$ cat config.mk
export PLATFORM = asap7
export DESIGN_NAME = mem_bus_arbiter_flat
export DESIGN_NICKNAME = d
export VERILOG_FILES = /design/src/rtl/mem_bus_arbiter_if.sv /design/src/rtl/mem_bus_arbiter.sv /design/src/flat_wrapper.sv
export SDC_FILE = /design/constraint.sdc
export NUM_CORES = 1
export LEC_CHECK = 0
export BUFFER_PORTS_ARGS = -buffer_cell BUFx2_ASAP7_75t_R
export CORE_MARGIN = 1.5
export CORE_UTILIZATION = 44
export CORNER = BC
export CTS_CLUSTER_DIAMETER = 40
export CTS_CLUSTER_SIZE = 24
export DETAILED_ROUTE_END_ITERATION = 8
export PLACE_DENSITY = 0.81
export SETUP_SLACK_MARGIN = 20.0
export SYNTH_ARGS = -nofsm -noshare
export SYNTH_HDL_FRONTEND = slang
export SYNTH_SLANG_ARGS = --single-unit
$ cat constraint.sdc
# times in ps, capacitances in fF
create_clock -name clk -period 160 [get_ports clk]
set_input_delay 24 -clock clk [delete_from_list [all_inputs] [get_ports clk]]
set_output_delay 24 -clock clk [all_outputs]
set_load 0.5 [all_outputs]
$ cat src/rtl/mem_bus_arbiter_if.sv
// mem_bus_arbiter_if: fetch, data-requester and memory-bus signals of the arbiter
interface mem_bus_arbiter_if #(parameter int ADDR_W = 32, parameter int DATA_W = 32);
  logic if_req;
  logic [ADDR_W-1:0] if_addr;
  logic if_done;
  logic [DATA_W-1:0] if_rdata;
  logic if_stall;
  logic dm_req;
  logic dm_we;
  logic [ADDR_W-1:0] dm_addr;
  logic [DATA_W-1:0] dm_wdata;
  logic [DATA_W/8-1:0] dm_be;
  logic dm_done;
  logic [DATA_W-1:0] dm_rdata;
  logic dm_stall;
  logic bus_req;
  logic bus_we;
  logic [ADDR_W-1:0] bus_addr;
  logic [DATA_W-1:0] bus_wdata;
  logic [DATA_W/8-1:0] bus_be;
  logic bus_ack;
  logic [DATA_W-1:0] bus_rdata;
  logic bus_err;
  modport master (
    input if_req, if_addr, dm_req, dm_we, dm_addr, dm_wdata, dm_be, bus_ack, bus_rdata,
    output if_done, if_rdata, if_stall, dm_done, dm_rdata, dm_stall,
    output bus_req, bus_we, bus_addr, bus_wdata, bus_be, bus_err
  );
  modport slave (
    output if_req, if_addr, dm_req, dm_we, dm_addr, dm_wdata, dm_be, bus_ack, bus_rdata,
    input if_done, if_rdata, if_stall, dm_done, dm_rdata, dm_stall,
    input bus_req, bus_we, bus_addr, bus_wdata, bus_be, bus_err
  );
endinterface

$ cat src/rtl/mem_bus_arbiter.sv
// mem_bus_arbiter: IF/DM arbiter for one memory bus; define ARB_TIMEOUT_EN to add the bus watchdog
module mem_bus_arbiter #(
  parameter int ADDR_W = 32,
  parameter int DATA_W = 32,
  parameter int TIMEOUT = 255,
  parameter int TO_W = 8
) (
  input logic clk,
  input logic rst,
  mem_bus_arbiter_if.master b
);
  localparam int BE_W = DATA_W / 8;
  typedef enum logic [1:0] {IDLE, BUS_IF, BUS_DM} state_t;
  state_t state_q, state_d;
  logic last_dm_q, last_dm_d;
  logic bus_req_q, bus_req_d;
  logic bus_we_q, bus_we_d;
  logic [ADDR_W-1:0] bus_addr_q, bus_addr_d;
  logic [DATA_W-1:0] bus_wdata_q, bus_wdata_d;
  logic [BE_W-1:0] bus_be_q, bus_be_d;
  logic if_done_q, if_done_d;
  logic dm_done_q, dm_done_d;
  logic [DATA_W-1:0] if_rdata_q, if_rdata_d;
  logic [DATA_W-1:0] dm_rdata_q, dm_rdata_d;
  logic if_go, dm_go, expire, fin;
  logic [DATA_W-1:0] rdata;
  if (2 ** TO_W <= TIMEOUT) begin : g_bad_to_w
    $error("TO_W too narrow for TIMEOUT");
  end
  // a requester still holding req during its done cycle is not re-granted
  assign if_go = b.if_req & ~if_done_q & ~(b.dm_req & ~dm_done_q & ~last_dm_q);
  assign dm_go = b.dm_req & ~dm_done_q & ~if_go;
  assign fin = b.bus_ack | expire;
  assign rdata = b.bus_ack ? b.bus_rdata : '0;
`ifdef ARB_TIMEOUT_EN
  logic [TO_W-1:0] to_q, to_d;
  logic bus_err_q, bus_err_d;
  assign expire = state_q != IDLE && !b.bus_ack && to_q == TO_W'(TIMEOUT - 1);
  assign to_d = state_q == IDLE ? '0 : to_q + 1'b1;
  assign bus_err_d = bus_err_q | expire;
  always_ff @(posedge clk) begin
    to_q <= rst ? '0 : to_d;
    bus_err_q <= rst ? 1'b0 : bus_err_d;
  end
  assign b.bus_err = bus_err_q;
`else
  assign expire = 1'b0;
  assign b.bus_err = 1'b0;
`endif
  always_comb begin
    state_d = state_q;
    last_dm_d = last_dm_q;
    bus_req_d = bus_req_q;
    bus_we_d = bus_we_q;
    bus_addr_d = bus_addr_q;
    bus_wdata_d = bus_wdata_q;
    bus_be_d = bus_be_q;
    if_done_d = 1'b0;
    dm_done_d = 1'b0;
    if_rdata_d = if_rdata_q;
    dm_rdata_d = dm_rdata_q;
    if (state_q == IDLE && (if_go || dm_go)) begin
      state_d = dm_go ? BUS_DM : BUS_IF;
      bus_req_d = 1'b1;
      bus_we_d = dm_go & b.dm_we;
      bus_addr_d = dm_go ? b.dm_addr : b.if_addr;
      bus_wdata_d = dm_go ? b.dm_wdata : bus_wdata_q;
      bus_be_d = dm_go && b.dm_we ? b.dm_be : '1;
    end else if (state_q != IDLE && fin) begin
      state_d = IDLE;
      bus_req_d = 1'b0;
      if_done_d = state_q == BUS_IF;
      dm_done_d = state_q == BUS_DM;
      last_dm_d = state_q == BUS_DM;
      if_rdata_d = state_q == BUS_IF ? rdata : if_rdata_q;
      dm_rdata_d = state_q == BUS_DM && !bus_we_q ? rdata : dm_rdata_q;
    end
  end
  always_ff @(posedge clk) begin
    if (rst) begin
      state_q <= IDLE;
      last_dm_q <= 1'b0;
      bus_req_q <= 1'b0;
      bus_we_q <= 1'b0;
      bus_addr_q <= '0;
      bus_wdata_q <= '0;
      bus_be_q <= '0;
      if_done_q <= 1'b0;
      dm_done_q <= 1'b0;
      if_rdata_q <= '0;
      dm_rdata_q <= '0;
    end else begin
      state_q <= state_d;
      last_dm_q <= last_dm_d;
      bus_req_q <= bus_req_d;
      bus_we_q <= bus_we_d;
      bus_addr_q <= bus_addr_d;
      bus_wdata_q <= bus_wdata_d;
      bus_be_q <= bus_be_d;
      if_done_q <= if_done_d;
      dm_done_q <= dm_done_d;
      if_rdata_q <= if_rdata_d;
      dm_rdata_q <= dm_rdata_d;
    end
  end
  assign b.bus_req = bus_req_q;
  assign b.bus_we = bus_we_q;
  assign b.bus_addr = bus_addr_q;
  assign b.bus_wdata = bus_wdata_q;
  assign b.bus_be = bus_be_q;
  assign b.if_done = if_done_q;
  assign b.dm_done = dm_done_q;
  assign b.if_rdata = if_rdata_q;
  assign b.dm_rdata = dm_rdata_q;
  assign b.if_stall = b.if_req & ~if_done_q;
  assign b.dm_stall = b.dm_req & ~dm_done_q;
endmodule

$ cat src/flat_wrapper.sv
// flat-port wrapper written by rule: the top's interface ports become plain ports
module mem_bus_arbiter_flat 
#(
  parameter int ADDR_W = 32,
  parameter int DATA_W = 32,
  parameter int TIMEOUT = 255,
  parameter int TO_W = 8
)
  (clk, rst, b_if_req, b_if_addr, b_dm_req, b_dm_we, b_dm_addr, b_dm_wdata, b_dm_be, b_bus_ack, b_bus_rdata, b_if_done, b_if_rdata, b_if_stall, b_dm_done, b_dm_rdata, b_dm_stall, b_bus_req, b_bus_we, b_bus_addr, b_bus_wdata, b_bus_be, b_bus_err);
  mem_bus_arbiter_if #(.ADDR_W(ADDR_W), .DATA_W(DATA_W)) b_i ();
  input logic clk;
  input logic rst;
  input wire logic [$bits(b_i.if_req)-1:0] b_if_req;
  input wire logic [$bits(b_i.if_addr)-1:0] b_if_addr;
  input wire logic [$bits(b_i.dm_req)-1:0] b_dm_req;
  input wire logic [$bits(b_i.dm_we)-1:0] b_dm_we;
  input wire logic [$bits(b_i.dm_addr)-1:0] b_dm_addr;
  input wire logic [$bits(b_i.dm_wdata)-1:0] b_dm_wdata;
  input wire logic [$bits(b_i.dm_be)-1:0] b_dm_be;
  input wire logic [$bits(b_i.bus_ack)-1:0] b_bus_ack;
  input wire logic [$bits(b_i.bus_rdata)-1:0] b_bus_rdata;
  output wire logic [$bits(b_i.if_done)-1:0] b_if_done;
  output wire logic [$bits(b_i.if_rdata)-1:0] b_if_rdata;
  output wire logic [$bits(b_i.if_stall)-1:0] b_if_stall;
  output wire logic [$bits(b_i.dm_done)-1:0] b_dm_done;
  output wire logic [$bits(b_i.dm_rdata)-1:0] b_dm_rdata;
  output wire logic [$bits(b_i.dm_stall)-1:0] b_dm_stall;
  output wire logic [$bits(b_i.bus_req)-1:0] b_bus_req;
  output wire logic [$bits(b_i.bus_we)-1:0] b_bus_we;
  output wire logic [$bits(b_i.bus_addr)-1:0] b_bus_addr;
  output wire logic [$bits(b_i.bus_wdata)-1:0] b_bus_wdata;
  output wire logic [$bits(b_i.bus_be)-1:0] b_bus_be;
  output wire logic [$bits(b_i.bus_err)-1:0] b_bus_err;
  assign b_i.if_req = b_if_req;
  assign b_i.if_addr = b_if_addr;
  assign b_i.dm_req = b_dm_req;
  assign b_i.dm_we = b_dm_we;
  assign b_i.dm_addr = b_dm_addr;
  assign b_i.dm_wdata = b_dm_wdata;
  assign b_i.dm_be = b_dm_be;
  assign b_i.bus_ack = b_bus_ack;
  assign b_i.bus_rdata = b_bus_rdata;
  assign b_if_done = b_i.if_done;
  assign b_if_rdata = b_i.if_rdata;
  assign b_if_stall = b_i.if_stall;
  assign b_dm_done = b_i.dm_done;
  assign b_dm_rdata = b_i.dm_rdata;
  assign b_dm_stall = b_i.dm_stall;
  assign b_bus_req = b_i.bus_req;
  assign b_bus_we = b_i.bus_we;
  assign b_bus_addr = b_i.bus_addr;
  assign b_bus_wdata = b_i.bus_wdata;
  assign b_bus_be = b_i.bus_be;
  assign b_bus_err = b_i.bus_err;
  mem_bus_arbiter #(.ADDR_W(ADDR_W), .DATA_W(DATA_W), .TIMEOUT(TIMEOUT), .TO_W(TO_W)) u_core (.clk(clk), .rst(rst), .b(b_i));
endmodule
==> Word level (Yosys, flattened, before mapping) <==
Cells that the tools add are included.
W data, S select, Z words.
{ "word_totals": {"reg_bits": 139, "output_inout_bits": 139, "wordCells": 48} }
{ "classes": {"n_mux": 8, "bitwise": 13, "n_reduce_logical": 14, "eq_ne": 2} }
{ "ops": {"columns": ["cell", "count"], "rows": [
  ["$mux W32", 2],
  ["$not A1 Y1", 7],
  ["$and A1 B1 Y1", 6],
  ["$mux W2", 3],
  ["$reduce_and A3 Y1", 2],
  ["$logic_and A1 B1 Y1", 4],
  ["$mux W4", 1],
  ["$reduce_and A2 Y1", 2],
  ["$reduce_bool A2 Y1", 2],
  ["$reduce_or A3 Y1", 1],
  ["$eq A2 B1 Y1 const B", 1],
  ["$eq A2 B2 Y1 const B", 1],
  ["$logic_not A2 Y1", 1],
  ["$mux W1", 2],
  ["$logic_not A1 Y1", 1],
  ["$logic_or A1 B1 Y1", 1]
]} }

==> Depth between registers and ports, before layout <==
Gate-level depths: netlist of run 1.
{ "depth": {"word_depth": 11, "mapped_depth": 7, "depth_no_buf": 4} }

==> Worst setup path before layout of run 1 <==
Ideal clock, no wire load.
{ "synth_path": {"path_kind": "reg2reg", "start": "register u_core.state_q[1]", "end": "register u_core.if_rdata_q[30], in the netlist u_core.b.if_rdata[30]", "path_buffers": 2, "path_slack_ps": -13.9, "arrival_time_ps": 158.7, "stages_incl_launch_ff": 7, "path_cell_list": "DFFHQNx1 > INVx1 > OR3x1 > BUFx3 > BUFx3 > NAND2x1 > OA211x2"} }
{ "synth_via": {"elab_chain_len": 4} }
{ "synth_lines": {"columns": ["item", "line_no", "rtl"], "rows": [
  ["start: declaration", "mem_bus_arbiter.sv:14", "state_t state_q, state_d;"],
  ["start signal: assignment", "mem_bus_arbiter.sv:93", "state_q <= state_d;"],
  ["$logic_not A2 Y1", "mem_bus_arbiter.sv:62", "if (state_q == IDLE && (if_go || dm_go)) begin"],
  ["$logic_and A1 B1 Y1", "mem_bus_arbiter.sv:62", null],
  ["$not A1 Y1 (no line)", null, null],
  ["$reduce_and A3 Y1 (no line) *", null, null],
  ["end signal: assignment", "mem_bus_arbiter.sv:102", "if_rdata_q <= if_rdata_d;"],
  ["end: declaration", "mem_bus_arbiter.sv:23", "logic [DATA_W-1:0] if_rdata_q, if_rdata_d;"]
]} }
Mark *: on every way between the ends. The rest lies on a longest branch, timed or not.
A chain may end at the register's enable or synchronous reset.

==> Final worst setup path of run 1 <==
{ "layout_path": {"start": "input port rst", "end": "register u_core.bus_be_q[1], in the netlist u_core.b.bus_be[1]"} }
{ "layout_lines": {"columns": ["item", "line_no", "rtl"], "rows": [
  ["start: declaration", "flat_wrapper.sv:12", "input logic rst;"],
  ["end signal: assignment", "mem_bus_arbiter.sv:99", "bus_be_q <= bus_be_d;"],
  ["end: declaration", "mem_bus_arbiter.sv:20", "logic [BE_W-1:0] bus_be_q, bus_be_d;"]
]} }
No word-level cell between the ends.

==> results by group, run 1 <==
Logic synthesis
  • Mapped Nets: 758
  • Post-synth cell types: 25
  • Avg Inst Size Synth: 0.132 um^2
  • Synth Instances: 620
  • Async SR Flop Fraction: 0
  • Area contributors post-synth: DFFHQNx1 50%, OA211x2 14%, NAND2x1 11%
  • #FFs+latches synth: 139
  • Syn. warnings: 1
  • Cell taking the most area after synthesis: DFFHQNx1
  • Ys flop type: DFFHQNx1
  • Cell area after synthesis: 81.7 um^2
  • Seq/Total Area, Yosys: 0.496
  • Area share of the largest cell type after synthesis: 0.496

Global route
  • Gr busiest metal: M3
  • GRT M3 Usage: 0.303
  • Number of global-route vias before repair: 9052
  • GRT M2 Usage: 0.253
  • Gr usage total: 0.139
  • Final global-route overflow total: 0
  • First-pass GRT wire length: 4880 um
  • Largest net degree at the start of global routing: 104
  • M4 usage: 0.0518

Timing
  • Final Cycle Share: 1.13
  • Setup TNS: -1317 ps
  • Fin crit period: 181 ps
  • Final setup viols: 133
  • Post-route setup slack: -21.4 ps
  • Slew HR: 0.388
  • Final Hold Fails: 0
  • Final slew viol count: 0
  • RSZ-0062 raised after global routing: yes
  • Worst clock skew: 2.93 ps
  • Fmax: 5510 MHz
  • Worst-margin pin slew: 196 ps

Placed design
  • DP Wirelength: 1570 um
  • IO Port Bufs: 275
  • GPL Wtd Cong: 0.558
  • Post-placement cell area: 107 um^2

Clocking
  • TritonCTS clock tree: done
  • Clock Latency Late Sink: 60 ps
  • Worst-path clk slew: 12 ps
  • Clock Path Buffers: 2
  • CTS Buf Count: 17
  • H-tree Lvls: 4
  • CTS root buf: BUFx4
  • # clock sinks: 139

Finish
  • Layout Area Growth over Synthesis: 96.9%
  • # fillers: 526
  • Fin area: 161 um^2
  • Area of the multi-input gates: 35.8 um^2
  • Share of post-route cells with drive strength above 1: 0.730
  • ANT cells: 0
  • Reg area: 40.5 um^2
  • Nets: 1519

Worst setup path
  • Setup crit end kind: register
  • Max stage delay on crit path: 74 ps
  • Maximum fanout along the worst path: 103
  • WS Path Type: in -> reg
  • Critical Path Start Type: primary input
  • Origin of the worst setup path: rst
  • Crit path cell chain: BUFx2 > BUFx2 > BUFx2 > INVx2 > BUFx24 > OA211x2
  • WP data required: 213 ps
  • CP max stage cell: OA211x2
  • Top delay family on crit path: buffers and inverters
  • Most Frequent Cell on Critical Path: BUFx2
  • CP Buf/Inv Count: 5
  • Critical Path AT: 235 ps
  • Start of the worst register-to-register path: u_core.b.dm_done

Floorplan
  • Core ar.: 184 um^2
  • Die width: 16.6 um
  • Starting Density: 0.445
  • Die Y: 16.6 um
  • I/O Pins: 277
  • Full die area: 276 um^2
  • FP Rows: 50

Pwr
  • Logic pwr share: 0.289
  • Power density over the cells: 27600 mW/mm^2
  • Clock share of power: 0.360
  • Max VDD drop: 13.1 mV
  • Sw Share: 0.257
  • Psw: 1.14 mW
  • Seq pwr share: 0.350
  • Leak: 123 nW
  • Internal: 3.30 mW

Detailed routing
  • Drt total wl: 3750 um
  • Drt wl/cell: 2.51 um
  • DRT iter0 DRCs: 203
  • DRC Markers: 0
  • Pre-antenna DRT Iters: 4
  • Via Count: 9676
  • Via density per instance: 6.48
  • Antenna Nets Post-Route: 0

Run status
  • Violated checks: setup timing
  • Status: complete, but fails checks

Hold path
  • HP Start: b_dm_addr[21]
  • Worst hold path class: in -> reg

Flow run
  • Total of max-cap violations: 0
[layer usage]
layer	vias up	routed length (um)
M7	-	0
M6	0	0
M5	0	295
M4	253	425
M3	962	2000
M2	4934	1040
M1	3527	-
[synthesized netlist by cell type, types with 2 or more instances]
cell and n:
NAND2x1 99, DFFHQNx1 139, OA211x2 101, AND4x1 2, OA21x2 2, NOR2x1 34, INVx1 144, BUFx6f 8
AND2x4 2, AO221x1 33, BUFx3 8, AO21x1 8, BUFx2 28
[worst reg2reg max path, stage delays in order, from the launching register on]
cell      delay (ps)
DFFHQNx1          45
BUFx3             20
AO22x2            20
AO21x2            28
BUFx6f            26
NOR2x1            11
AO221x1           18
[cells in the final DEF, fill, tap and decap left out, types with 23 or more instances in the layout]
| cell type | n |
|---|---|
| NOR2x2 | 23 |
| BUFx2 | 411 |
| AO221x1 | 33 |
| BUFx6f | 35 |
| NAND2x1 | 42 |
| DFFHQNx1 | 138 |
| BUFx3 | 320 |
| INVx1 | 140 |
| NAND2x2 | 57 |
| OA211x2 | 101 |
[area by class of cell]
type,instances,area share
inverters,144,0.0395
tie cells,1,0.000272
multi-input cells,291,0.223
well taps,100,0.0181
clock inverters,5,0.00254
clock buffers,27,0.0358
flip-flops and latches,139,0.252
repair buffers,787,0.429
[power groups by stage]
stage | Clock, mW | Combinational (mW) | Sequential, mW
6_report | 1.60 | 1.28 | 1.55
5_1_grt | 1.63 | 1.32 | 1.56
4_1_cts | 1.58 | 1.08 | 1.55
3_5_place_dp | 0 | 0.629 | 1.60
3_3_place_gp | 0 | 0.624 | 1.61
2_1_floorplan | 0 | 0.393 | 1.60
[cells by family (layout without fill, tap and decap cells)]
logic type | after synthesis | after routing | synth area share
AOI/OAI and AO/OA | 148 | 148 | 0.221
buffers and inverters | 189 | 963 | 0.126
DFF | 139 | 139 | 0.496
other | 1 | 1 | 0.000536
and+or+nand+nor | 143 | 143 | 0.156
[repair_timing]
action | in CTS | in global routing
setup endpoints to repair | 272 | 275
hold endpoints to repair | 137 | 19
pin swaps | 54 | 45
resized for setup | 245 | 54
setup buffers | 125 | 51
hold buffers | 235 | 36
gates cloned | 30 | 1
[path summary, 6_finish.rpt]
kind / endpoint / slack [ps] / depth (start not counted)
min reg2reg: u_core.b.bus_we / 47 / 2
max reg2reg: u_core.b.bus_addr[16] / -18 / 6
max: u_core.b.bus_be[1] / -21 / 6
min: u_core.b.bus_addr[21] / 4 / 4
[flip-flops by register name, indices dropped and copies added, names as in the netlist]
register / count
u_core.b.dm_done: 1
u_core.b.bus_req: 1
u_core.b.if_rdata: 32
u_core.b.dm_rdata: 32
u_core.b.bus_wdata: 32
u_core.b.bus_be: 4
u_core.b.bus_addr: 32
u_core.b.bus_we: 1
u_core.state_q: 2
u_core.last_dm_q: 1
u_core.b.if_done: 1
[through the flow]
stage / power [mW] / utilization / cells / hold WS (ps) / setup slack, ps
after floorplan: 1.99 / - / 620 / 24.7 / -6.23
after global placement: 2.23 / 0.580 / 984 / 39.2 / -7.68
after detailed placement: 2.23 / 0.580 / 984 / 40.0 / -9.14
after CTS: 4.21 / 0.819 / 1406 / -21.3 / -10.2
after global routing: 4.51 / 0.875 / 1494 / 0.534 / -20.3
final: 4.43 / 0.875 / 1494 / 3.71 / -21.4
(Power assumes the default switching activity.)
==> inputs of run 2 (changes only) <==
--- a/config.mk
+++ b/config.mk
@@ -6,13 +6,15 @@
 export NUM_CORES = 1
 export LEC_CHECK = 0
 export BUFFER_PORTS_ARGS = -buffer_cell BUFx2_ASAP7_75t_R
+export CELL_PAD_IN_SITES_DETAIL_PLACEMENT = 2
+export CELL_PAD_IN_SITES_GLOBAL_PLACEMENT = 2
 export CORE_MARGIN = 1.5
-export CORE_UTILIZATION = 44
+export CORE_UTILIZATION = 27
 export CORNER = BC
 export CTS_CLUSTER_DIAMETER = 40
 export CTS_CLUSTER_SIZE = 24
 export DETAILED_ROUTE_END_ITERATION = 8
-export PLACE_DENSITY = 0.81
+export PLACE_DENSITY = 0.83
 export SETUP_SLACK_MARGIN = 20.0
 export SYNTH_ARGS = -nofsm -noshare
 export SYNTH_HDL_FRONTEND = slang
==> results by group, run 2 (same netlist as run 1, synthesis figures left out) <==
Timing
  • Fin crit period: 182 ps (+0.551 ps)
  • Worst-margin pin slew: 96.7 ps (-99.3 ps)
  • Slew HR: 0.698 (+0.310)
  • Fmax: 5500 MHz (-0.30%)
  • Final setup viols: 135 (+1.5%)
  • Final Cycle Share: 1.14 (+0.00344)
  • Worst clock skew: 3.89 ps (+0.959 ps)
  • Final Hold Fails: 0 (unchanged)
  • Post-route setup slack: -21.9 ps (-0.551 ps)
  • Setup TNS: -1714 ps (-397 ps)
  • Final slew viol count: 0 (unchanged)
  • Hold slack final: 0.777 ps (-2.94 ps)
  • RSZ-0062 raised after global routing: yes

Worst setup path
  • Maximum fanout along the worst path: 10 (-90%)
  • Max stage delay on crit path: 44 ps (-29 ps)
  • Setup crit end kind: register
  • CP max stage cell: DFFHQNx1
  • Crit path cell chain: BUFx3 > AND2x4 > OA21x2 > AND3x2 > BUFx6f > AO221x1
  • WS Path Type: reg -> reg
  • Worst Reg2Reg Path Length in Cells: 6 (unchanged)
  • WP data required: 211 ps (-2 ps)
  • Critical Path Start Type: register
  • Critical Path AT: 233 ps (about the same)

Placed design
  • DP Wirelength: 1950 um (+24%)
  • Post-placement cell area: 107 um^2 (+0.49%)
  • Number of instances in the placed design: 1010 (+2.6%)
  • GPL Wtd Cong: 0.552 (-1.1%)
  • IO Port Bufs: 275 (unchanged)

Pwr
  • Leak: 119 nW (-3.6%)
  • Power density over the cells: 27700 mW/mm^2 (+0.33%)
  • Max VDD drop: 10.2 mV (-23%)

Clocking
  • CTS Buf Count: 17 (unchanged)
  • Clock Latency Late Sink: 63 ps (+3 ps)
  • Worst-path clk slew: 15 ps (+3 ps)
  • Clock Path Buffers: 2 (unchanged)
  • CTS root buf: BUFx4
  • # clock sinks: 139 (unchanged)
  • H-tree Lvls: 4 (unchanged)
  • TritonCTS clock tree: done

Finish
  • Layout Area Growth over Synthesis: 95.0%
  • Final Core Density: 0.540 (-0.335)
  • Commonest cells after routing, fill and taps aside: 429 x BUFx2, 318 x BUFx3, 140 x INVx1
  • Fin area: 159 um^2 (-1.0%)
  • Nets: 1523 (+0.26%)
  • Final Non-Filler Cells: 1523 (+1.9%)
  • Share of post-route cells with drive strength above 1: 0.730 (about the same)
  • # fillers: 2105 (+300%)
  • Reg area: 40.5 um^2 (unchanged)
  • Commonest non-fill, non-tap cell in the layout: BUFx2
  • Area of the multi-input gates: 35.7 um^2 (-0.41%)
  • ANT cells: 0 (unchanged)

Floorplan
  • Starting Density: 0.277 (-0.168)
  • Full die area: 416 um^2 (+50%)
  • Die Y: 20.4 um (+23%)
  • FP Rows: 63 (+26%)
  • Core ar.: 295 um^2 (+60%)
  • Die width: 20.4 um (+23%)
  • I/O Pins: 277 (unchanged)

Detailed routing
  • Drt total wl: 4670 um (+24%)
  • Via Count: 9588 (-0.91%)
  • Drt wl/cell: 3.07 um (+22%)
  • Pre-antenna DRT Iters: 4 (unchanged)
  • DRT iter0 DRCs: 159 (-22%)
  • Via density per instance: 6.30 (-2.8%)
  • DRC Markers: 0 (unchanged)
  • Antenna Nets Post-Route: 0 (unchanged)

Flow run
  • Total of max-cap violations: 0 (unchanged)

Global route
  • Final global-route overflow total: 0 (unchanged)
  • Largest net degree at the start of global routing: 62 (-40%)
  • Gr usage total: 0.114 (-0.0249)
  • First-pass GRT wire length: 5700 um (+17%)
  • Number of global-route vias before repair: 9264 (+2.3%)

Run status
  • Violated checks: setup timing
  • Status: complete, but fails checks

Hold path
  • Worst hold path class: in -> reg
  • Hold depth: 4 (unchanged)
[run 2: cell count changes in the layout (fill, tap and decap cells not counted), moves of 4 or more]
cell	change
BUFx12f	-11
BUFx2	+18
BUFx6f	-4
NAND2x1	-4
NAND2x2	+4
NOR2x1	+5
NOR2x2	-5
[run 2: worst max-delay path, delay by kind of cell (launching register included)]
family | cells | cell delay, ps
flops | 1 | 44
simple gates | 2 | 45
compound gates | 2 | 40
buf+inv | 2 | 36
[run 2: through the flow]
| stage | worst slack, ps | total power, mW |
|---|---|---|
| after floorplan | -6.23 | 1.99 |
| after CTS | -14.8 | 4.21 |
| after global routing | -26.5 | 4.50 |
| after detailed placement | -10.5 | 2.25 |
| after global placement | -9.24 | 2.24 |
| final | -21.9 | 4.40 |
[run 2: timing repair]
item | in CTS | in global routing
gates cloned | 18 | 6
hold endpoints to repair | 139 | 25
setup buffers | 125 | 44
pin swaps | 33 | 41
hold buffers | 239 | 50
setup endpoints to repair | 273 | 275
resized for setup | 211 | 50
[run 2: path summary, 6_finish.rpt]
kind / end / slack [ps] / startpoint
hold reg to reg: u_core.b.bus_we / 48 / u_core.b.bus_we
setup / recovery: u_core.b.bus_addr[24] / -22 / u_core.b.dm_done
setup reg to reg: u_core.b.bus_addr[24] / -22 / u_core.b.dm_done
hold / removal: u_core.b.bus_addr[7] / 0.8 / b_dm_addr[7]
[run 2: report_power, final]
part	switching (mW)	leakage (nW)	total [mW]	internal (mW)
Combinational	0.498	90.2	1.25	0.751
Clock	0.632	5.71	1.60	0.967
Sequential	0.0761	22.6	1.56	1.48
Total	1.21	119	4.40	3.20
[run 2: final cells by class]
cell class	count	share of cell area
timing repair buffer	790	0.420
sequential	139	0.255
multi-input combinational	292	0.224
inverter	144	0.0399
clock buffer	22	0.0326
tap	126	0.0231
clock inverter	9	0.00522
tie	1	0.000275
[run 2: per-layer routing]
layer  routed length [um]  part of all wire  GRT usage
M6                      0                 0          0
M5                    279             0.060     0.0379
M2                   1440              0.31      0.197
M4                    377             0.081     0.0440
M7                      0                 0          0
M3                   2570              0.55      0.269
==> inputs of run 3 (changes only) <==
--- a/config.mk
+++ b/config.mk
@@ -9,12 +9,12 @@
 export CELL_PAD_IN_SITES_DETAIL_PLACEMENT = 2
 export CELL_PAD_IN_SITES_GLOBAL_PLACEMENT = 2
 export CORE_MARGIN = 1.5
-export CORE_UTILIZATION = 27
+export CORE_UTILIZATION = 32
 export CORNER = BC
 export CTS_CLUSTER_DIAMETER = 40
 export CTS_CLUSTER_SIZE = 24
 export DETAILED_ROUTE_END_ITERATION = 8
-export PLACE_DENSITY = 0.83
+export PLACE_DENSITY = 0.91
 export SETUP_SLACK_MARGIN = 20.0
 export SYNTH_ARGS = -nofsm -noshare
 export SYNTH_HDL_FRONTEND = slang
==> constraint.sdc (replaced) <==
# times in ps, capacitances in fF
create_clock -name clk -period 210 [get_ports clk]
set_input_delay 31.5 -clock clk [delete_from_list [all_inputs] [get_ports clk]]
set_output_delay 31.5 -clock clk [all_outputs]
set_load 0.5 [all_outputs]
==> results by group, run 3 (same netlist as run 1, synthesis figures left out) <==
Run status
  • Status: finished clean

Timing
  • Final Cycle Share: 0.904 (-0.233)
  • Final Hold Fails: 0 (unchanged)
  • Final setup viols: 0 (-100%)
  • Setup TNS: 0 ps (+1714 ps)
  • Final slew viol count: 0 (unchanged)
  • Slew HR: 0.706 (+0.00830)
  • RSZ-0062 raised after global routing: no
  • Fin crit period: 190 ps (+7.85 ps)
  • Worst clock skew: 3.47 ps (-0.422 ps)
  • Worst-margin pin slew: 94.0 ps (-2.65 ps)
  • Fmax: 5270 MHz (-4.1%)

Clocking
  • Worst-path clk slew: 12 ps (-2 ps)
  • # clock sinks: 139 (unchanged)
  • H-tree Lvls: 4 (unchanged)
  • CTS Buf Count: 17 (unchanged)
  • TritonCTS clock tree: done
  • CTS root buf: BUFx4
  • Clock Path Buffers: 2 (unchanged)
  • Clock Latency Late Sink: 61 ps (about the same)

Detailed routing
  • Antenna Nets Post-Route: 0 (unchanged)
  • Via density per instance: 6.31 (+0.19%)
  • Drt wl/cell: 2.84 um (-7.2%)
  • DRC Markers: 0 (unchanged)
  • Pre-antenna DRT Iters: 4 (unchanged)
  • Via Count: 7947 (-17%)
  • DRT iter0 DRCs: 215 (+35%)
  • Drt total wl: 3580 um (-23%)

Finish
  • Share of post-route cells with drive strength above 1: 0.596 (-0.134)
  • Layout Area Growth over Synthesis: 56.1%
  • # fillers: 1781 (-15%)
  • Reg area: 40.6 um^2 (about the same)
  • ANT cells: 0 (unchanged)
  • Nets: 1269 (-17%)
  • Commonest cells after routing, fill and taps aside: 521 x BUFx2, 143 x INVx1, 137 x DFFHQNx1
  • Commonest non-fill, non-tap cell in the layout: BUFx2
  • Area of the multi-input gates: 30.8 um^2 (-14%)

Worst setup path
  • WS Path Type: reg -> reg
  • Start of the worst register-to-register path: u_core.b.if_done
  • Setup crit end kind: register
  • Origin of the worst setup path: u_core.b.if_done
  • WP data required: 266 ps (+55 ps)
  • Critical Path AT: 246 ps (+13 ps)
  • Maximum fanout along the worst path: 32 (+22)
  • Critical Path Start Type: register

Placed design
  • IO Port Bufs: 275 (unchanged)
  • DP Wirelength: 1900 um (-2.8%)
  • GPL Wtd Cong: 0.537 (-2.6%)

Floorplan
  • Starting Density: 0.327 (+0.0504)
  • FP Rows: 58 (-7.9%)
  • Die Y: 19.0 um (-6.9%)
  • Die width: 19.0 um (-6.9%)
  • Core ar.: 249 um^2 (-15%)
  • Full die area: 360 um^2 (-13%)
  • I/O Pins: 277 (unchanged)

Pwr
  • Seq pwr share: 0.390 (+0.037)
  • Logic pwr share: 0.193 (-0.091)
  • Max VDD drop: 7.15 mV (-30%)
  • Internal: 2.29 mW (-29%)
  • Clock share of power: 0.417 (+0.054)
  • Total power: 3.07 mW (-30%)
  • Psw: 0.786 mW (-35%)
  • Leak: 77.4 nW (-35%)
  • Sw Share: 0.256 (-0.0181)
  • Power density over the cells: 24100 mW/mm^2 (-13%)

Hold path
  • Worst hold path class: in -> reg
  • HP Start: b_dm_wdata[1]

Global route
  • Final global-route overflow total: 0 (unchanged)
  • Largest net degree at the start of global routing: 63 (+1.6%)
  • Number of global-route vias before repair: 8007 (-14%)
  • First-pass GRT wire length: 4850 um (-15%)
  • Gr usage total: 0.108 (-0.00567)

Flow run
  • Total of max-cap violations: 0 (unchanged)
[run 3: cell types whose count changed in the layout (fill, tap and decap cells not counted), sizes merged]
cell	change
INV	-3
OR3	-1
BUF	-249
[run 3: final cells by class]
type / instances / share of cell area
timing repair buffer: 537 / 0.313
inverter: 144 / 0.0495
tap: 116 / 0.0265
multi-input combinational: 291 / 0.242
clock buffer: 26 / 0.0462
sequential: 139 / 0.318
tie: 1 / 0.000343
clock inverter: 6 / 0.00503
[run 3: worst paths after layout]
path | end | slack (ps) | cells after the start
setup / recovery | u_core.b.bus_addr[15] | 20 | 6
hold / removal | u_core.b.bus_wdata[1] | 3 | 3
setup reg to reg | u_core.b.bus_addr[15] | 20 | 6
hold reg to reg | u_core.b.dm_done | 53 | 1
[run 3: through the flow]
stage          setup slack (ps)  instance area, um^2   util  hold WS [ps]  cells
2_1_floorplan              36.1                 81.7      -          32.2    620
3_3_place_gp               28.5                  103  0.412          45.4    981
3_5_place_dp               24.9                  103  0.412          46.4    981
4_1_cts                    25.4                  124  0.497         -4.00   1216
5_1_grt                    16.7                  127  0.511        -0.342   1260
6_report                   20.2                  127  0.511          2.79   1260
[run 3: metal layers]
metal / routed length [um] / global-route usage / up-vias / part of all wire
M6: 0 / 0 / 0 / 0
M5: 189 / 0.0365 / 0 / 0.053
M4: 414 / 0.0537 / 184 / 0.12
M2: 1120 / 0.193 / 4184 / 0.31
M1: - / - / 3028 / -
M7: 0 / 0 / - / 0
M3: 1860 / 0.241 / 551 / 0.52
[run 3: critical path: stages, from the launching register on]
cell,delay (ps)
DFFHQNx1,45
NAND2x1,25
AO21x1,22
NOR3x1,15
BUFx5,28
AO221x1,28
BUFx2,16
[run 3: repair_timing]
action | CTS | global route
gates resized for setup | 0 | 6
hold buffers | 203 | 42
setup buffers | 0 | 2
endpoints found under the setup margin | 0 | 51
hold endpoints to repair | 138 | 45
[run 3: power by group through the flow]
stage | logic, mW | clock network [mW] | registers, mW
finish | 0.594 | 1.28 | 1.20
global route | 0.621 | 1.32 | 1.20
CTS | 0.550 | 1.29 | 1.19
detailed placement | 0.450 | 0 | 1.22
global placement | 0.443 | 0 | 1.22
floorplan | 0.279 | 0 | 1.21
